<file path="config.mk">
export PLATFORM = asap7
export DESIGN_NAME = tcp_segment_tx_flat
export DESIGN_NICKNAME = d
export VERILOG_FILES = /design/src/rtl/tcp_segment_tx_if.sv /design/src/rtl/tcp_segment_tx.sv /design/src/flat_wrapper.sv
export SDC_FILE = /design/constraint.sdc
export NUM_CORES = 1
export LEC_CHECK = 0
export ABC_AREA = 1
export BUFFER_PORTS_ARGS = -buffer_cell BUFx2_ASAP7_75t_R
export CAP_MARGIN = 20
export CORE_MARGIN = 1
export CORE_UTILIZATION = 30
export CORNER = WC
export CTS_CLUSTER_SIZE = 28
export DETAILED_ROUTE_END_ITERATION = 12
export GPL_ROUTABILITY_DRIVEN = 0
export PLACE_DENSITY = 0.51
export SLEW_MARGIN = 15
export SYNTH_ARGS = -nofsm -noshare
export SYNTH_HDL_FRONTEND = slang
export SYNTH_SLANG_ARGS = --single-unit
</file>
<file path="constraint.sdc">
# times in ps, capacitances in fF
create_clock -name i_sys_clk -period 860 [get_ports i_sys_clk]
set_clock_uncertainty 20 [all_clocks]
set_input_delay 129 -clock i_sys_clk [delete_from_list [all_inputs] [get_ports i_sys_clk]]
set_output_delay 129 -clock i_sys_clk [all_outputs]
set_load 2 [all_outputs]
</file>
<file path="src/rtl/tcp_segment_tx_if.sv">
// Bundle of the payload-in, send-request and segment-out signals of the TCP
// transmit segment builder. The slave side is the builder itself.
`ifndef MII_DATA_WIDTH
`define MII_DATA_WIDTH 4
`endif

interface tcp_segment_tx_if;
  logic                       i_data_vld;
  logic [`MII_DATA_WIDTH-1:0] i_data;
  logic                       o_data_ready;
  logic                       i_send_req;
  logic [31:0]                i_seq_num;
  logic [31:0]                i_ack_num;
  logic [5:0]                 i_flags;
  logic [15:0]                i_window;
  logic                       o_busy;
  logic                       o_segment_req;
  logic                       i_segment_gnt;
  logic                       o_segment_vld;
  logic [`MII_DATA_WIDTH-1:0] o_segment_data;
  logic [15:0]                o_segment_len_b;
  logic [31:0]                o_dst_ip;
  logic                       o_done;

  modport slave (
    input  i_data_vld, i_data, i_send_req, i_seq_num, i_ack_num, i_flags,
           i_window, i_segment_gnt,
    output o_data_ready, o_busy, o_segment_req, o_segment_vld,
           o_segment_data, o_segment_len_b, o_dst_ip, o_done
  );

  modport master (
    output i_data_vld, i_data, i_send_req, i_seq_num, i_ack_num, i_flags,
           i_window, i_segment_gnt,
    input  o_data_ready, o_busy, o_segment_req, o_segment_vld,
           o_segment_data, o_segment_len_b, o_dst_ip, o_done
  );
endinterface

</file>
<file path="src/rtl/tcp_segment_tx.sv">
// TCP transmit segment builder for a single client socket.
// Buffers payload nibbles, accumulates the one's-complement checksum while
// they arrive, then on request finishes the checksum and streams
// header + payload as an MSB-first nibble stream.
//
// state | meaning
// ------+----------------------------------------------------------
// IDLE  | accepting payload nibbles, waiting for a send request
// CSUM  | 20 cycles folding pseudo-header, header and odd byte into sum
// REQ   | requesting the IP-layer slot, waiting for grant
// HDR   | streaming the 40 header nibbles
// PAY   | streaming the 2N buffered payload nibbles
`ifndef MII_DATA_WIDTH
`define MII_DATA_WIDTH 4
`endif

module tcp_segment_tx #(
  parameter logic [31:0] FPGA_IP       = 32'hC0A80100,
  parameter logic [15:0] FPGA_PORT     = 16'h5487,
  parameter logic [31:0] TWSE_IP       = 32'hEA006464,
  parameter logic [15:0] TWSE_PORT     = 16'h2714,
  parameter int          MAX_PAYLOAD_B = 64
) (
  input  logic              i_sys_clk,
  input  logic              i_rst,
  tcp_segment_tx_if.slave   seg
);

  localparam int BUF_NIB = 2 * MAX_PAYLOAD_B;
  localparam int AW      = $clog2(BUF_NIB);
  localparam int CW      = AW + 1;
  localparam int IDX_W   = AW + 1;

  typedef enum logic [2:0] {
    S_IDLE,
    S_CSUM,
    S_REQ,
    S_HDR,
    S_PAY
  } state_t;

  state_t state_q, state_d;

  logic [IDX_W-1:0] idx_q, idx_d;
  logic             vld_q, vld_d;
  logic [3:0]       data_q, data_d;
  logic             req_q, req_d;
  logic             done_q, done_d;
  logic             busy_q, busy_d;

  logic [3:0]       buf_mem [BUF_NIB];
  logic [CW-1:0]    nib_cnt_q;
  logic [CW-1:0]    cnt_eff;
  logic [11:0]      word_sr_q;
  logic [15:0]      acc_q;
  logic [AW-1:0]    n_bytes_q;
  logic [31:0]      seq_q;
  logic [31:0]      ack_q;
  logic [5:0]       flags_q;
  logic [15:0]      win_q;
  logic [15:0]      len_q;

  logic             full;
  logic             data_ready;
  logic             wr_en;
  logic             accept;
  logic [IDX_W-1:0] pay_last;
  logic [IDX_W-1:0] idx_nxt;
  logic [7:0]       pend_byte;
  logic [15:0]      csum_word;
  logic [159:0]     hdr_vec;

  function automatic logic [15:0] ones_add(input logic [15:0] a, input logic [15:0] b);
    logic [16:0] s;
    s = {1'b0, a} + {1'b0, b};
    return s[15:0] + {15'd0, s[16]};
  endfunction

  assign full       = (nib_cnt_q == CW'(BUF_NIB));
  assign data_ready = (state_q == S_IDLE) && !full && !i_rst;
  assign wr_en      = seg.i_data_vld && data_ready;
  assign accept     = (state_q == S_IDLE) && seg.i_send_req;
  assign cnt_eff    = nib_cnt_q + CW'(wr_en);
  assign pay_last   = {n_bytes_q, 1'b0} - IDX_W'(1);
  assign idx_nxt    = idx_q + IDX_W'(1);
  assign pend_byte  = {buf_mem[pay_last[AW-1:0] - AW'(1)], buf_mem[pay_last[AW-1:0]]};

  // Header image; the checksum field carries the finished sum once CSUM is over.
  assign hdr_vec = {FPGA_PORT, TWSE_PORT, seq_q, ack_q, 4'h5, 4'h0, 2'b00, flags_q,
                    win_q, ~acc_q, 16'h0000};

  assign seg.o_data_ready    = data_ready;
  assign seg.o_busy          = busy_q;
  assign seg.o_segment_req   = req_q;
  assign seg.o_segment_vld   = vld_q;
  assign seg.o_segment_data  = data_q;
  assign seg.o_segment_len_b = len_q;
  assign seg.o_dst_ip        = TWSE_IP;
  assign seg.o_done          = done_q;

  // Word folded into the sum on each CSUM cycle; the checksum field counts as zero.
  always_comb begin
    csum_word = 16'h0000;
    case (int'(idx_q))
      0:       csum_word = FPGA_IP[31:16];
      1:       csum_word = FPGA_IP[15:0];
      2:       csum_word = TWSE_IP[31:16];
      3:       csum_word = TWSE_IP[15:0];
      4:       csum_word = 16'h0006;
      5:       csum_word = len_q;
      6:       csum_word = FPGA_PORT;
      7:       csum_word = TWSE_PORT;
      8:       csum_word = seq_q[31:16];
      9:       csum_word = seq_q[15:0];
      10:      csum_word = ack_q[31:16];
      11:      csum_word = ack_q[15:0];
      12:      csum_word = {4'h5, 4'h0, 2'b00, flags_q};
      13:      csum_word = win_q;
      16:      csum_word = n_bytes_q[0] ? {pend_byte, 8'h00} : 16'h0000;
      default: csum_word = 16'h0000;
    endcase
  end

  // Next-state and next registered-output logic.
  always_comb begin
    state_d = state_q;
    idx_d   = idx_q;
    vld_d   = 1'b0;
    data_d  = 4'h0;
    req_d   = 1'b0;
    done_d  = 1'b0;
    case (state_q)
      S_IDLE: begin
        if (seg.i_send_req) begin
          state_d = S_CSUM;
          idx_d   = '0;
        end
      end
      S_CSUM: begin
        if (int'(idx_q) == 19) begin
          state_d = S_REQ;
          req_d   = 1'b1;
          idx_d   = '0;
        end else begin
          idx_d = idx_nxt;
        end
      end
      S_REQ: begin
        req_d = 1'b1;
        if (seg.i_segment_gnt) begin
          state_d = S_HDR;
          req_d   = 1'b0;
          vld_d   = 1'b1;
          data_d  = hdr_vec[159:156];
          idx_d   = '0;
        end
      end
      S_HDR: begin
        vld_d = 1'b1;
        if (int'(idx_q) >= 39) begin
          idx_d = '0;
          if (n_bytes_q != '0) begin
            state_d = S_PAY;
            data_d  = buf_mem[0];
          end else begin
            state_d = S_IDLE;
            vld_d   = 1'b0;
            done_d  = 1'b1;
          end
        end else begin
          idx_d  = idx_nxt;
          data_d = hdr_vec[(39 - int'(idx_nxt)) * 4 +: 4];
        end
      end
      S_PAY: begin
        vld_d = 1'b1;
        if (idx_q == pay_last) begin
          state_d = S_IDLE;
          vld_d   = 1'b0;
          done_d  = 1'b1;
          idx_d   = '0;
        end else begin
          idx_d  = idx_nxt;
          data_d = buf_mem[idx_nxt[AW-1:0]];
        end
      end
      default: state_d = S_IDLE;
    endcase
    busy_d = (state_d != S_IDLE);
  end

  // FSM state and registered segment-side outputs.
  always_ff @(posedge i_sys_clk) begin
    if (i_rst) begin
      state_q <= S_IDLE;
      idx_q   <= '0;
      vld_q   <= 1'b0;
      data_q  <= 4'h0;
      req_q   <= 1'b0;
      done_q  <= 1'b0;
      busy_q  <= 1'b0;
    end else begin
      state_q <= state_d;
      idx_q   <= idx_d;
      vld_q   <= vld_d;
      data_q  <= data_d;
      req_q   <= req_d;
      done_q  <= done_d;
      busy_q  <= busy_d;
    end
  end

  // Payload storage; contents are don't-care beyond nib_cnt so no reset.
  always_ff @(posedge i_sys_clk) begin
    if (wr_en) begin
      buf_mem[nib_cnt_q[AW-1:0]] <= seg.i_data;
    end
  end

  // Fill count, running checksum and request fields latched on accept.
  always_ff @(posedge i_sys_clk) begin
    if (i_rst) begin
      nib_cnt_q <= '0;
      word_sr_q <= '0;
      acc_q     <= '0;
      n_bytes_q <= '0;
      seq_q     <= '0;
      ack_q     <= '0;
      flags_q   <= '0;
      win_q     <= '0;
      len_q     <= '0;
    end else begin
      if (wr_en) begin
        nib_cnt_q <= nib_cnt_q + CW'(1);
        word_sr_q <= {word_sr_q[7:0], seg.i_data};
        if (nib_cnt_q[1:0] == 2'b11) begin
          acc_q <= ones_add(acc_q, {word_sr_q, seg.i_data});
        end
      end
      if (accept) begin
        seq_q     <= seg.i_seq_num;
        ack_q     <= seg.i_ack_num;
        flags_q   <= seg.i_flags;
        win_q     <= seg.i_window;
        n_bytes_q <= cnt_eff[CW-1:1];
        len_q     <= 16'd20 + 16'(cnt_eff[CW-1:1]);
      end
      if (state_q == S_CSUM) begin
        acc_q <= ones_add(acc_q, csum_word);
      end
      if (done_d) begin
        nib_cnt_q <= '0;
        word_sr_q <= '0;
        acc_q     <= '0;
      end
    end
  end

endmodule

</file>
<file path="src/flat_wrapper.sv">
// flat-port wrapper written by rule: the top's interface ports become plain ports
module tcp_segment_tx_flat 
#(
  parameter logic [31:0] FPGA_IP       = 32'hC0A80100,
  parameter logic [15:0] FPGA_PORT     = 16'h5487,
  parameter logic [31:0] TWSE_IP       = 32'hEA006464,
  parameter logic [15:0] TWSE_PORT     = 16'h2714,
  parameter int          MAX_PAYLOAD_B = 64
)
  (i_sys_clk, i_rst, seg_i_data_vld, seg_i_data, seg_i_send_req, seg_i_seq_num, seg_i_ack_num, seg_i_flags, seg_i_window, seg_i_segment_gnt, seg_o_data_ready, seg_o_busy, seg_o_segment_req, seg_o_segment_vld, seg_o_segment_data, seg_o_segment_len_b, seg_o_dst_ip, seg_o_done);
  tcp_segment_tx_if seg_i ();
  input  logic i_sys_clk;
  input  logic i_rst;
  input wire logic [$bits(seg_i.i_data_vld)-1:0] seg_i_data_vld;
  input wire logic [$bits(seg_i.i_data)-1:0] seg_i_data;
  input wire logic [$bits(seg_i.i_send_req)-1:0] seg_i_send_req;
  input wire logic [$bits(seg_i.i_seq_num)-1:0] seg_i_seq_num;
  input wire logic [$bits(seg_i.i_ack_num)-1:0] seg_i_ack_num;
  input wire logic [$bits(seg_i.i_flags)-1:0] seg_i_flags;
  input wire logic [$bits(seg_i.i_window)-1:0] seg_i_window;
  input wire logic [$bits(seg_i.i_segment_gnt)-1:0] seg_i_segment_gnt;
  output wire logic [$bits(seg_i.o_data_ready)-1:0] seg_o_data_ready;
  output wire logic [$bits(seg_i.o_busy)-1:0] seg_o_busy;
  output wire logic [$bits(seg_i.o_segment_req)-1:0] seg_o_segment_req;
  output wire logic [$bits(seg_i.o_segment_vld)-1:0] seg_o_segment_vld;
  output wire logic [$bits(seg_i.o_segment_data)-1:0] seg_o_segment_data;
  output wire logic [$bits(seg_i.o_segment_len_b)-1:0] seg_o_segment_len_b;
  output wire logic [$bits(seg_i.o_dst_ip)-1:0] seg_o_dst_ip;
  output wire logic [$bits(seg_i.o_done)-1:0] seg_o_done;
  assign seg_i.i_data_vld = seg_i_data_vld;
  assign seg_i.i_data = seg_i_data;
  assign seg_i.i_send_req = seg_i_send_req;
  assign seg_i.i_seq_num = seg_i_seq_num;
  assign seg_i.i_ack_num = seg_i_ack_num;
  assign seg_i.i_flags = seg_i_flags;
  assign seg_i.i_window = seg_i_window;
  assign seg_i.i_segment_gnt = seg_i_segment_gnt;
  assign seg_o_data_ready = seg_i.o_data_ready;
  assign seg_o_busy = seg_i.o_busy;
  assign seg_o_segment_req = seg_i.o_segment_req;
  assign seg_o_segment_vld = seg_i.o_segment_vld;
  assign seg_o_segment_data = seg_i.o_segment_data;
  assign seg_o_segment_len_b = seg_i.o_segment_len_b;
  assign seg_o_dst_ip = seg_i.o_dst_ip;
  assign seg_o_done = seg_i.o_done;
  tcp_segment_tx #(.FPGA_IP(FPGA_IP), .FPGA_PORT(FPGA_PORT), .TWSE_IP(TWSE_IP), .TWSE_PORT(TWSE_PORT), .MAX_PAYLOAD_B(MAX_PAYLOAD_B)) u_core (.i_sys_clk(i_sys_clk), .i_rst(i_rst), .seg(seg_i));
endmodule
</file>
==> flow_metrics.env, run 1 <==
export IMPL_status="finished with violations"
export IMPL_violations="setup timing"
export IMPL_drv_slew=0
export IMPL_synth_async_reset_ratio_pct=0
export IMPL_areaGrowthSynthToFinish_pct=13.4
export IMPL_cp_required_ps=934
export IMPL_regArea_sq_um=194
export IMPL_pwr_share_clk_pct=35.2
export IMPL_avgSynthCellArea_sq_um=0.118
export IMPL_ys_seq_area_share_pct=28.9
export IMPL_timing_fmax_mhz=1100
export IMPL_crit_arrival_ps=985
export IMPL_final_common_cell="NOR2x1"
export IMPL_core_area_sq_mm=0.00222
export IMPL_path_buf_inv=4
export IMPL_critPathLaunchType="register"
export IMPL_fin_tns_setup_ps=-705
export IMPL_critPathMaxStageDelay_ps=121
export IMPL_ys_warn_count=1
export IMPL_period_share_pct=106
export IMPL_h_tree_depth=2
export IMPL_cts_tree="built"
export IMPL_critical_path_class="register to register"
export IMPL_worst_path_max_delay_cell="DFFHQNx3"
export IMPL_p_leak_nw=10100
export IMPL_power_switching_w=0.000710
export IMPL_wl_per_cell_um=3.65
export IMPL_p_per_area_mw_per_mm2=2940
export IMPL_drive_gt1_share_pct=23.8
export IMPL_wl_mm=24.1
export IMPL_ant_nets=0
export IMPL_finalCriticalPeriod_ps=911
export IMPL_overflow=0
export IMPL_path_clk_slew_ps=22
export IMPL_multi_input_area_sq_um=407
export IMPL_root_buffer="BUFx16f"
export IMPL_power_frac_comb_pct=30.8
export IMPL_num_rows=174
export IMPL_cp_max_fo=16
export IMPL_yosysUniqueCellTypes=47
export IMPL_maxCapViolations=0
export IMPL_cts_sinks=666
export IMPL_io_pins=152
export IMPL_post_dp_cell_area_sq_um=710
export IMPL_insertion_delay_ps=132
export IMPL_wl_m3_mm=11.5
export IMPL_swShare_pct=31.7
export IMPL_design_power_total_w=0.00224
export IMPL_final_cell_mix="751 x NOR2x1, 746 x INVx1, 662 x DFFHQNx1"
export IMPL_worstSetupEndpointType="register"
export IMPL_cts_buffers=44
export IMPL_stdcell_area_sq_um=761
export IMPL_clockBufferDepth=3
export IMPL_routed_wl_m4_mm=2.87
export IMPL_fillers=10468
export IMPL_grt_pass1_vias=46545
export IMPL_dr_pass1_iters=5
export IMPL_portBuffers=111
export IMPL_worstPathCellList="NAND2x2 -> XOR2x2 -> BUFx6f -> BUFx6f -> AOI21x1 -> NOR2x1 -> NAND2x1 -> AOI21x1 -> NOR2x1 -> OAI21x1 -> NAND3x1 -> NAND2x1 -> NAND2x1 -> NOR2x2 -> NAND3x1 -> AOI21x1 -> BUFx3 -> BUFx6f -> NAND2x2 -> AND2x2 -> OAI21x1 -> AOI221x1"
export IMPL_dp_hpwl_mm=17.4
export IMPL_drt_vias_per_instance=8.59
export IMPL_antennaDiodeCount=0
export IMPL_finalHoldViolCount=0
export IMPL_dp_slack_ps=-79.6
export IMPL_nNetsFinal=6235
export IMPL_ir_drop_uv=1550
export IMPL_worstHoldPathType="input pin to register"
export IMPL_grt_max_degree=79
export IMPL_via_count=56754
export IMPL_relSlewSlack_pct=23.8
export IMPL_die_area_sq_mm=0.00243
export IMPL_die_h_um=49.3
export IMPL_setup_ws_ps=-50.7
export IMPL_die_x_um=49.3
export IMPL_tightest_slew_ps=244
export IMPL_postSynthCellCount=5699
export IMPL_setup_violations=19
export IMPL_drc_errors=0
export IMPL_m2_length_mm=9.24
export IMPL_cp_top_family="simple AND/OR/NAND/NOR gates"
export IMPL_synthesis_area_sq_um=671
export IMPL_start_util_pct=30.2
export IMPL_seqPwrFrac_pct=34.0
export IMPL_drtIter0Drc=1110
export IMPL_ys_seq_elements=666
export IMPL_intPower_w=0.00152
export IMPL_rsz0062_at_grt="true"
export IMPL_synth_ff_type="DFFHQNx1"
export IMPL_grt_pass1_wl_mm=32.6
export IMPL_grt_usage_pct=11.3
==> per-stage QoR <==
step / cells / util (%) / hold WS (ps)
after floorplan: 5737 / - / 65.1
after CTS: 6483 / 33.4 / 5.06
after global placement: 6378 / 32.0 / 74.8
after global routing: 6608 / 34.3 / 6.37
after detailed placement: 6378 / 32.0 / 74.0
final: 6608 / 34.3 / 19.1
==> flip-flops by register name (all words and copies together), names as in the netlist, 4 cells and up <==
signal,count
u_core.n_bytes_q,7
u_core.win_q,16
u_core.buf_mem,512
u_core.seg.o_segment_data,4
u_core.seq_q,32
u_core.word_sr_q,12
u_core.idx_q,8
u_core.nib_cnt_q,8
u_core.flags_q,6
u_core.acc_q,16
u_core.seg.o_segment_len_b,6
u_core.ack_q,32
==> cells in the mapped netlist (95+ instances only) <==
cell type / count / share of area [%]
BUFx2: 409 / 4.4
OA21x2: 211 / 3.2
DFFHQNx1: 666 / 29
AND2x2: 106 / 1.4
AO32x1: 95 / 1.7
AND3x1: 131 / 1.7
OAI22x1: 214 / 4.6
AOI22x1: 160 / 3.5
NAND2x1: 262 / 3.4
AOI21x1: 320 / 5.6
AO221x1: 114 / 2.5
INVx1: 768 / 5.0
NOR2x1: 770 / 10
AO21x1: 639 / 8.3
OAI21x1: 335 / 5.8
==> cell type report <==
| type | count | share of cell area (%) |
|---|---|---|
| multi-input cells | 3765 | 53.5 |
| repair buffers | 842 | 10.9 |
| tie cells | 40 | 0.230 |
| inverters | 779 | 4.60 |
| clock buffers | 60 | 3.02 |
| well taps | 436 | 1.67 |
| clock inverters | 20 | 0.485 |
| flip-flops and latches | 666 | 25.5 |
==> what timing repair did <==
item | in CTS | in global routing
cloned | 3 | 9
hold buffers | 0 | 0
pin swaps | 24 | 100
gates resized for setup | 81 | 175
setup buffers | 22 | 114
endpoints found under the setup margin | 20 | 20
==> per-layer routing <==
| metal | GRT usage (%) | part of all wire, % |
|---|---|---|
| M4 | 3.58 | 12 |
| M6 | 0.00252 | 0.029 |
| M5 | 1.51 | 2.1 |
| M7 | 0.122 | 0.087 |
| M2 | 27.0 | 38 |
| M3 | 22.6 | 48 |
==> worst paths after layout <==
check / from / endpoint / slack, ps / cells past startpoint
worst max-delay path: u_core.n_bytes_q[0] / u_core.acc_q[1] / -51 / 22
worst min-delay path: seg_i_seq_num[6] / u_core.seq_q[6] / 19 / 2
worst max register to register: u_core.n_bytes_q[0] / u_core.acc_q[1] / -51 / 22
worst min register to register: u_core.seq_q[20] / u_core.seq_q[20] / 75 / 1
==> power groups by stage <==
stage | clock network (W) | logic [W] | registers [W]
floorplan | 0 | 0.000474 | 0.000781
global placement | 0 | 0.000632 | 0.000785
detailed placement | 0 | 0.000633 | 0.000785
CTS | 0.000792 | 0.000643 | 0.000761
global route | 0.000816 | 0.000706 | 0.000762
finish | 0.000787 | 0.000689 | 0.000762
==> cells by family after synthesis <==
logic type | share of synthesized area [%]
AOI/OAI and AO/OA | 38.0
other | 0.0130
DFF | 28.9
adders and majority gates | 0.100
and+or+nand+nor | 20.5
xor gates and xnor gates | 1.72
buffers and inverters | 10.8
No activity file was read; power rests on OpenSTA's default activity.
==> inputs of run 2 (changes only) <==
- CORE_UTILIZATION: 30 -> 50
- PLACE_DENSITY: 0.51 -> 0.74
- SLEW_MARGIN: 15 -> 5
==> run 2 against run 1 <==
  * Non-clock buffer count decreased by 82
  * Die area fell by 39%
  * Critical path depth up 2
  * Maximum frequency rose by 0.33%
  * Largest power group is now registers
  * Global-route usage increased by 4.9 points
  * Worst hold slack worse by 8.9 ps
  * Sequential cell count did not move
  * Critical endpoint unchanged
  * Final area fell by 2.9%
  * Via count shrank 0.54%
  * Sequential share of layout area increased by 0.78 points
  * The flow finishes with violations (slew limit, setup timing)
==> flow_metrics.env, run 2 (synthesis results as in run 1) <==
export IMPL_holdPathStages=2
export IMPL_portBuffers=111
export IMPL_seqPwrFrac_pct=37.9
export IMPL_intPower_w=0.00133
export IMPL_drive_gt1_share_pct=22.5
export IMPL_stdcell_area_sq_um=738
export IMPL_drc_errors=0
export IMPL_insertion_delay_ps=147
export IMPL_critical_path_class="register to register"
export IMPL_drt_vias_per_instance=8.80
export IMPL_timing_fmax_mhz=1100
export IMPL_via_count=56448
export IMPL_finalHoldViolCount=0
export IMPL_relSlewSlack_pct=-1.54
export IMPL_cts_tree="built"
export IMPL_dr_pass1_iters=5
export IMPL_path_clk_slew_ps=25
export IMPL_wl_per_cell_um=3.25
export IMPL_swShare_pct=33.1
export IMPL_die_area_sq_mm=0.00149
export IMPL_num_rows=135
export IMPL_nNetsFinal=6149
export IMPL_finalCriticalPeriod_ps=908
export IMPL_p_per_area_mw_per_mm2=2720
export IMPL_largest_reg_flops=512
export IMPL_io_pins=152
export IMPL_grt_pass1_wl_mm=29.7
export IMPL_power_frac_comb_pct=33.0
export IMPL_start_util_pct=50.4
export IMPL_core_area_sq_mm=0.00133
export IMPL_areaGrowthSynthToFinish_pct=10.0
export IMPL_final_common_cell="NOR2x1"
export IMPL_cts_sinks=666
export IMPL_clockBufferDepth=3
export IMPL_rsz0062_at_grt="true"
export IMPL_hold_worst_slack_ps=10.2
export IMPL_cp_required_ps=953
export IMPL_fin_cells=6418
export IMPL_drtIter0Drc=1576
export IMPL_grt_max_degree=99
export IMPL_tightest_slew_ps=325
export IMPL_period_share_pct=106
export IMPL_overflow=0
export IMPL_wl_mm=20.9
export IMPL_reg2regPathDepth=24
export IMPL_final_cell_mix="757 x NOR2x1, 748 x INVx1, 662 x DFFHQNx1"
export IMPL_drv_slew=16
export IMPL_critPathLaunchType="register"
export IMPL_cts_buffers=39
export IMPL_design_power_total_w=0.00201
export IMPL_grt_usage_pct=16.2
export IMPL_setup_violations=18
export IMPL_ir_drop_uv=2080
export IMPL_setup_ws_ps=-47.7
export IMPL_power_switching_w=0.000663
export IMPL_crit_arrival_ps=1000
export IMPL_h_tree_depth=2
export IMPL_ant_nets=0
export IMPL_worstSetupEndpointType="register"
export IMPL_die_h_um=38.6
export IMPL_maxCapViolations=0
export IMPL_p_leak_nw=9530
export IMPL_grt_pass1_vias=48080
export IMPL_worstHoldPathType="input pin to register"
export IMPL_violations="slew limit, setup timing"
export IMPL_dp_hpwl_mm=14.9
export IMPL_status="finished with violations"
export IMPL_post_dp_cell_area_sq_um=700
export IMPL_root_buffer="BUFx8"
export IMPL_die_x_um=38.6
export IMPL_pwr_share_clk_pct=29.1
export IMPL_cp_max_fo=9
export IMPL_antennaDiodeCount=0
export IMPL_dp_slack_ps=-45.3
export IMPL_place_inst=6203
## run 2: changes by cell type in the layout (fill, tap and decap cells not counted), sizes merged
| cell | before | now |
|---|---|---|
| INV | 792 | 786 |
| BUF | 902 | 819 |
| CKINVDC | 7 | 4 |
## run 2: critical path, cell delays in order, from the launching register on
cell and delay, ps:
DFFHQNx3 123, BUFx6f 46, INVx6 18, NAND2x2 30, BUFx12f 43, BUFx12f 34
OAI22x1 22, OAI21x1 26, AOI21x1 30, BUFx3 36, OAI21x1 14, AOI21x1 34
OAI21x1 26, NAND3x1 36, NAND2x1 23, NAND2x1 38, NOR2x2 31, NAND3x1 32
AOI21x1 33, BUFx3 43, BUFx3 32, NAND2x2 17, AND2x4 31, OAI21x1 17
AOI221x1 25
## run 2: power by group through the flow
stage	Clock, W	Combinational [W]	Sequential, W
after floorplan	0	0.000474	0.000781
after global placement	0	0.000602	0.000784
after detailed placement	0	0.000606	0.000784
after CTS	0.000579	0.000642	0.000761
after global routing	0.000601	0.000675	0.000761
final	0.000583	0.000662	0.000761
## run 2: what timing repair did
item | CTS | global route
hold buffers | 62 | 2
pin swaps | 68 | 55
gates cloned | 6 | 1
gates resized for setup | 150 | 22
setup buffers | 59 | 15
setup endpoints to repair | 20 | 20
endpoints found under the hold margin | 62 | 2
## run 2: cell type report
class	count	area, sq um
Timing Repair inverter	1	0.0875
Sequential cell	666	194
Tap cell	338	9.86
Tie cell	40	1.75
Timing Repair Buffer	760	72.7
Inverter	779	34.9
Multi-Input combinational cell	3765	407
Fill cell	6567	594
Clock buffer	59	16.1
Clock inverter	10	1.88
## run 2: layer usage
layer,track usage (%),wire (um)
M7,0.156,29
M6,0.0578,21
M5,3.98,861
M4,6.22,3750
M3,31.7,9630
M2,37.4,6580
## run 2: worst paths after layout
| check | from | end | slack, ps |
|---|---|---|---|
| min reg2reg | u_core.seq_q[20] | u_core.seq_q[20] | 79 |
| max reg2reg | u_core.n_bytes_q[0] | u_core.acc_q[1] | -48 |
| max | u_core.n_bytes_q[0] | u_core.acc_q[1] | -48 |
| min | seg_i_seq_num[16] | u_core.seq_q[16] | 10 |
## run 2: per-stage QoR
step           utilization (%)  setup TNS (ps)
2_1_floorplan                -           -4.07
3_3_place_gp              52.5            -323
3_5_place_dp              52.5            -444
4_1_cts                   55.2            -170
5_1_grt                   55.4            -894
6_report                  55.4            -577
==> inputs of run 3 (changes only) <==
- ABC_AREA: 1 -> default
- GPL_TIMING_DRIVEN: default -> 0
==> run 3 against run 2 <==
  * The run ends with setup timing unresolved
  * Routed wire length up 25%
  * Via count grew 4.0%
  * Synthesized cell count shrank 5.0%
  * Maximum frequency is 3.1% lower
  * Sequential power rose by 1%
  * Global-route usage grew 4.5 points
  * First-iteration DRC count up 53%
  * Clock-buffer cell count stayed put
  * Synthesized area shrank 4.6%
  * Critical path type unchanged
  * Critical endpoint is now u_core.acc_q[10]
==> flow_metrics.env, run 3 <==
export IMPL_rsz0062_at_grt="true"
export IMPL_period_share_pct=109
export IMPL_portBuffers=110
export IMPL_holdPathStages=3
export IMPL_synth_async_reset_ratio_pct=0
export IMPL_cts_hold_buf=0
export IMPL_synth_area_leaders="DFFHQNx1 30%, NAND2x1 14%, OA211x2 12%"
export IMPL_postSynthCellCount=5415
export IMPL_min_from="seg_i_seq_num[21]"
export IMPL_regArea_sq_um=194
export IMPL_antennaDiodeCount=0
export IMPL_die_x_um=37.8
export IMPL_maxCapViolations=0
export IMPL_h_tree_depth=2
export IMPL_synth_ff_type="DFFHQNx1"
export IMPL_grt_usage_pct=20.7
export IMPL_setup_ws_ps=-77.1
export IMPL_avgSynthCellArea_sq_um=0.118
export IMPL_drive_gt1_share_pct=45.9
export IMPL_worstSetupEndpointType="register"
export IMPL_wl_per_cell_um=4.33
export IMPL_synthesis_area_sq_um=640
export IMPL_drc_errors=0
export IMPL_synth_top_area_share_pct=30.4
export IMPL_ys_seq_area_share_pct=30.4
export IMPL_hold_worst_slack_ps=38.5
export IMPL_r2r_start="u_core.n_bytes_q[0]"
export IMPL_synth_common_cells="1,052 x NAND2x1, 666 x DFFHQNx1, 631 x OA211x2, 591 x BUFx2, 584 x OA21x2"
export IMPL_critPathLaunchType="register"
export IMPL_grt_pass1_wl_mm=34.1
export IMPL_drv_slew=0
export IMPL_num_rows=132
export IMPL_wl_mm=26.1
export IMPL_dr_pass1_iters=8
export IMPL_fillers=6751
export IMPL_p_per_area_mw_per_mm2=2590
export IMPL_critical_path_class="register to register"
export IMPL_fin_cells=6034
export IMPL_drt_vias_per_instance=9.73
export IMPL_reg2regPathDepth=17
export IMPL_dp_slack_ps=-160
export IMPL_die_area_sq_mm=0.00143
export IMPL_p_leak_nw=9680
export IMPL_final_common_cell="NAND2x1"
export IMPL_start_util_pct=50.3
export IMPL_areaGrowthSynthToFinish_pct=8.21
export IMPL_cts_tree="built"
export IMPL_yosys_area_top_type="DFFHQNx1"
export IMPL_status="finished with violations"
export IMPL_ir_drop_uv=1450
export IMPL_insertion_delay_ps=149
export IMPL_overflow=0
export IMPL_largest_reg_flops=512
export IMPL_violations="setup timing"
export IMPL_cts_sinks=666
export IMPL_cts_buffers=39
export IMPL_timing_fmax_mhz=1070
export IMPL_finalHoldViolCount=0
export IMPL_multi_input_area_sq_um=381
export IMPL_cp_required_ps=955
export IMPL_drtIter0Drc=2406
export IMPL_via_count=58713
export IMPL_final_cell_mix="1,045 x NAND2x1, 665 x DFFHQNx1, 634 x BUFx2"
export IMPL_setup_violations=20
export IMPL_timing_rr_end="u_core.acc_q[10]"
export IMPL_yosysUniqueCellTypes=57
export IMPL_fin_tns_setup_ps=-1033
export IMPL_dp_hpwl_mm=18.9
export IMPL_path_clk_slew_ps=25
export IMPL_relSlewSlack_pct=34.4
export IMPL_root_buffer="BUFx8"
export IMPL_die_h_um=37.8
export IMPL_io_pins=152
export IMPL_r2r_setup_slack_ps=-77
export IMPL_grt_max_degree=26
export IMPL_finalCriticalPeriod_ps=937
export IMPL_synth_most_common_cell="NAND2x1"
export IMPL_grt_pass1_vias=47281
export IMPL_hold_end="u_core.seq_q[21]"
export IMPL_core_area_sq_mm=0.00127
export IMPL_cp_max_fo=10
export IMPL_worstHoldPathType="input pin to register"
export IMPL_crit_arrival_ps=1032
export IMPL_nNetsFinal=5772
export IMPL_ant_nets=0
export IMPL_tightest_slew_ps=210
export IMPL_clockBufferDepth=3
export IMPL_place_inst=5894
export IMPL_ys_seq_elements=666
export IMPL_ys_warn_count=1
## run 3: cell count changes after synthesis, moves of 293 or more
cell / change
AO21x1: -391
OAI21x1: -303
AOI21x1: -293
NAND2x1: +790
OA211x2: +586
OA21x2: +373
NOR2x1: -619
INVx1: -398
## run 3: kinds of logic (layout without fill, tap and decap cells)
kind of cell / count (synthesis) / count (layout) / share of synthesized area, %
XOR/XNOR: 103 / 104 / 2.59
AND/OR/NAND/NOR: 1905 / 1906 / 26.6
adder cells (fa/ha/maj): 16 / 16 / 0.351
flip-flops: 666 / 666 / 30.4
AO/OA/AOI/OAI: 1692 / 1692 / 29.6
other: 2 / 40 / 0.0137
buffers and inverters: 1031 / 1279 / 10.5
## run 3: worst max-delay path, cell delays in order, from the launching register on
cell and delay [ps]:
DFFHQNx1 87, BUFx6f 40, INVx4 22, BUFx12f 35, BUFx2 61, OA211x2 78
OR3x1 55, AO21x1 60, AND3x1 50, AO211x2 47, NAND2x1 27, BUFx3 33
AND4x1 51, OA21x2 43, OA21x2 56, AND3x2 54, XNOR2x2 56, AOI21x1 18
## run 3: worst max-delay path by stage
stage | from | end | slack [ps] | cells past startpoint
final | u_core.n_bytes_q[0] | u_core.acc_q[10] | -77 | 17
after global routing | u_core.n_bytes_q[0] | u_core.acc_q[15] | -67 | 18
after CTS | u_core.n_bytes_q[0] | u_core.acc_q[15] | -41 | 15
after detailed placement | seg_i_data[0] | u_core.acc_q[15] | -160 | 18
after global placement | seg_i_data[0] | u_core.acc_q[15] | -159 | 18
after floorplan | seg_i_data[0] | u_core.acc_q[15] | -32 | 17
## run 3: per-layer routing
metal	global-route usage [%]	up-vias	wire length, um
M3	37.9	6969	10900
M6	1.71	87	636
M2	39.2	29843	6930
M5	11.2	560	2530
M7	0.638	-	133
M4	13.2	2300	4950
M1	-	18954	-
## run 3: area by class of cell
type / instances / area share, %
sequential: 666 / 28.1
clock inverter: 10 / 0.305
timing repair buffer: 182 / 2.13
tie: 40 / 0.253
clock buffer: 59 / 2.23
buffer: 656 / 8.27
multi-input combinational: 3718 / 55.0
inverter: 372 / 2.37
tap: 331 / 1.39
## run 3: power by group
part           total [W]  internal (W)  switching, W
Combinational   0.000455      0.000209      0.000239
Sequential      0.000769      0.000747     0.0000205
Clock           0.000567      0.000301      0.000265
Total            0.00179       0.00126      0.000525
## run 3: timing repair
| action | in CTS | in global routing |
|---|---|---|
| gates resized for setup | 217 | 65 |
| setup buffers | 52 | 16 |
| endpoints found under the setup margin | 20 | 104 |
| gates cloned | 6 | 0 |
| pin swaps | 23 | 49 |
## run 3: through the flow
step	util (%)	total power, W	cell area, sq um
floorplan	-	0.00110	642
global placement	51.9	0.00119	660
detailed placement	51.9	0.00120	660
CTS	54.2	0.00176	690
global route	54.4	0.00180	692
finish	54.4	0.00179	692
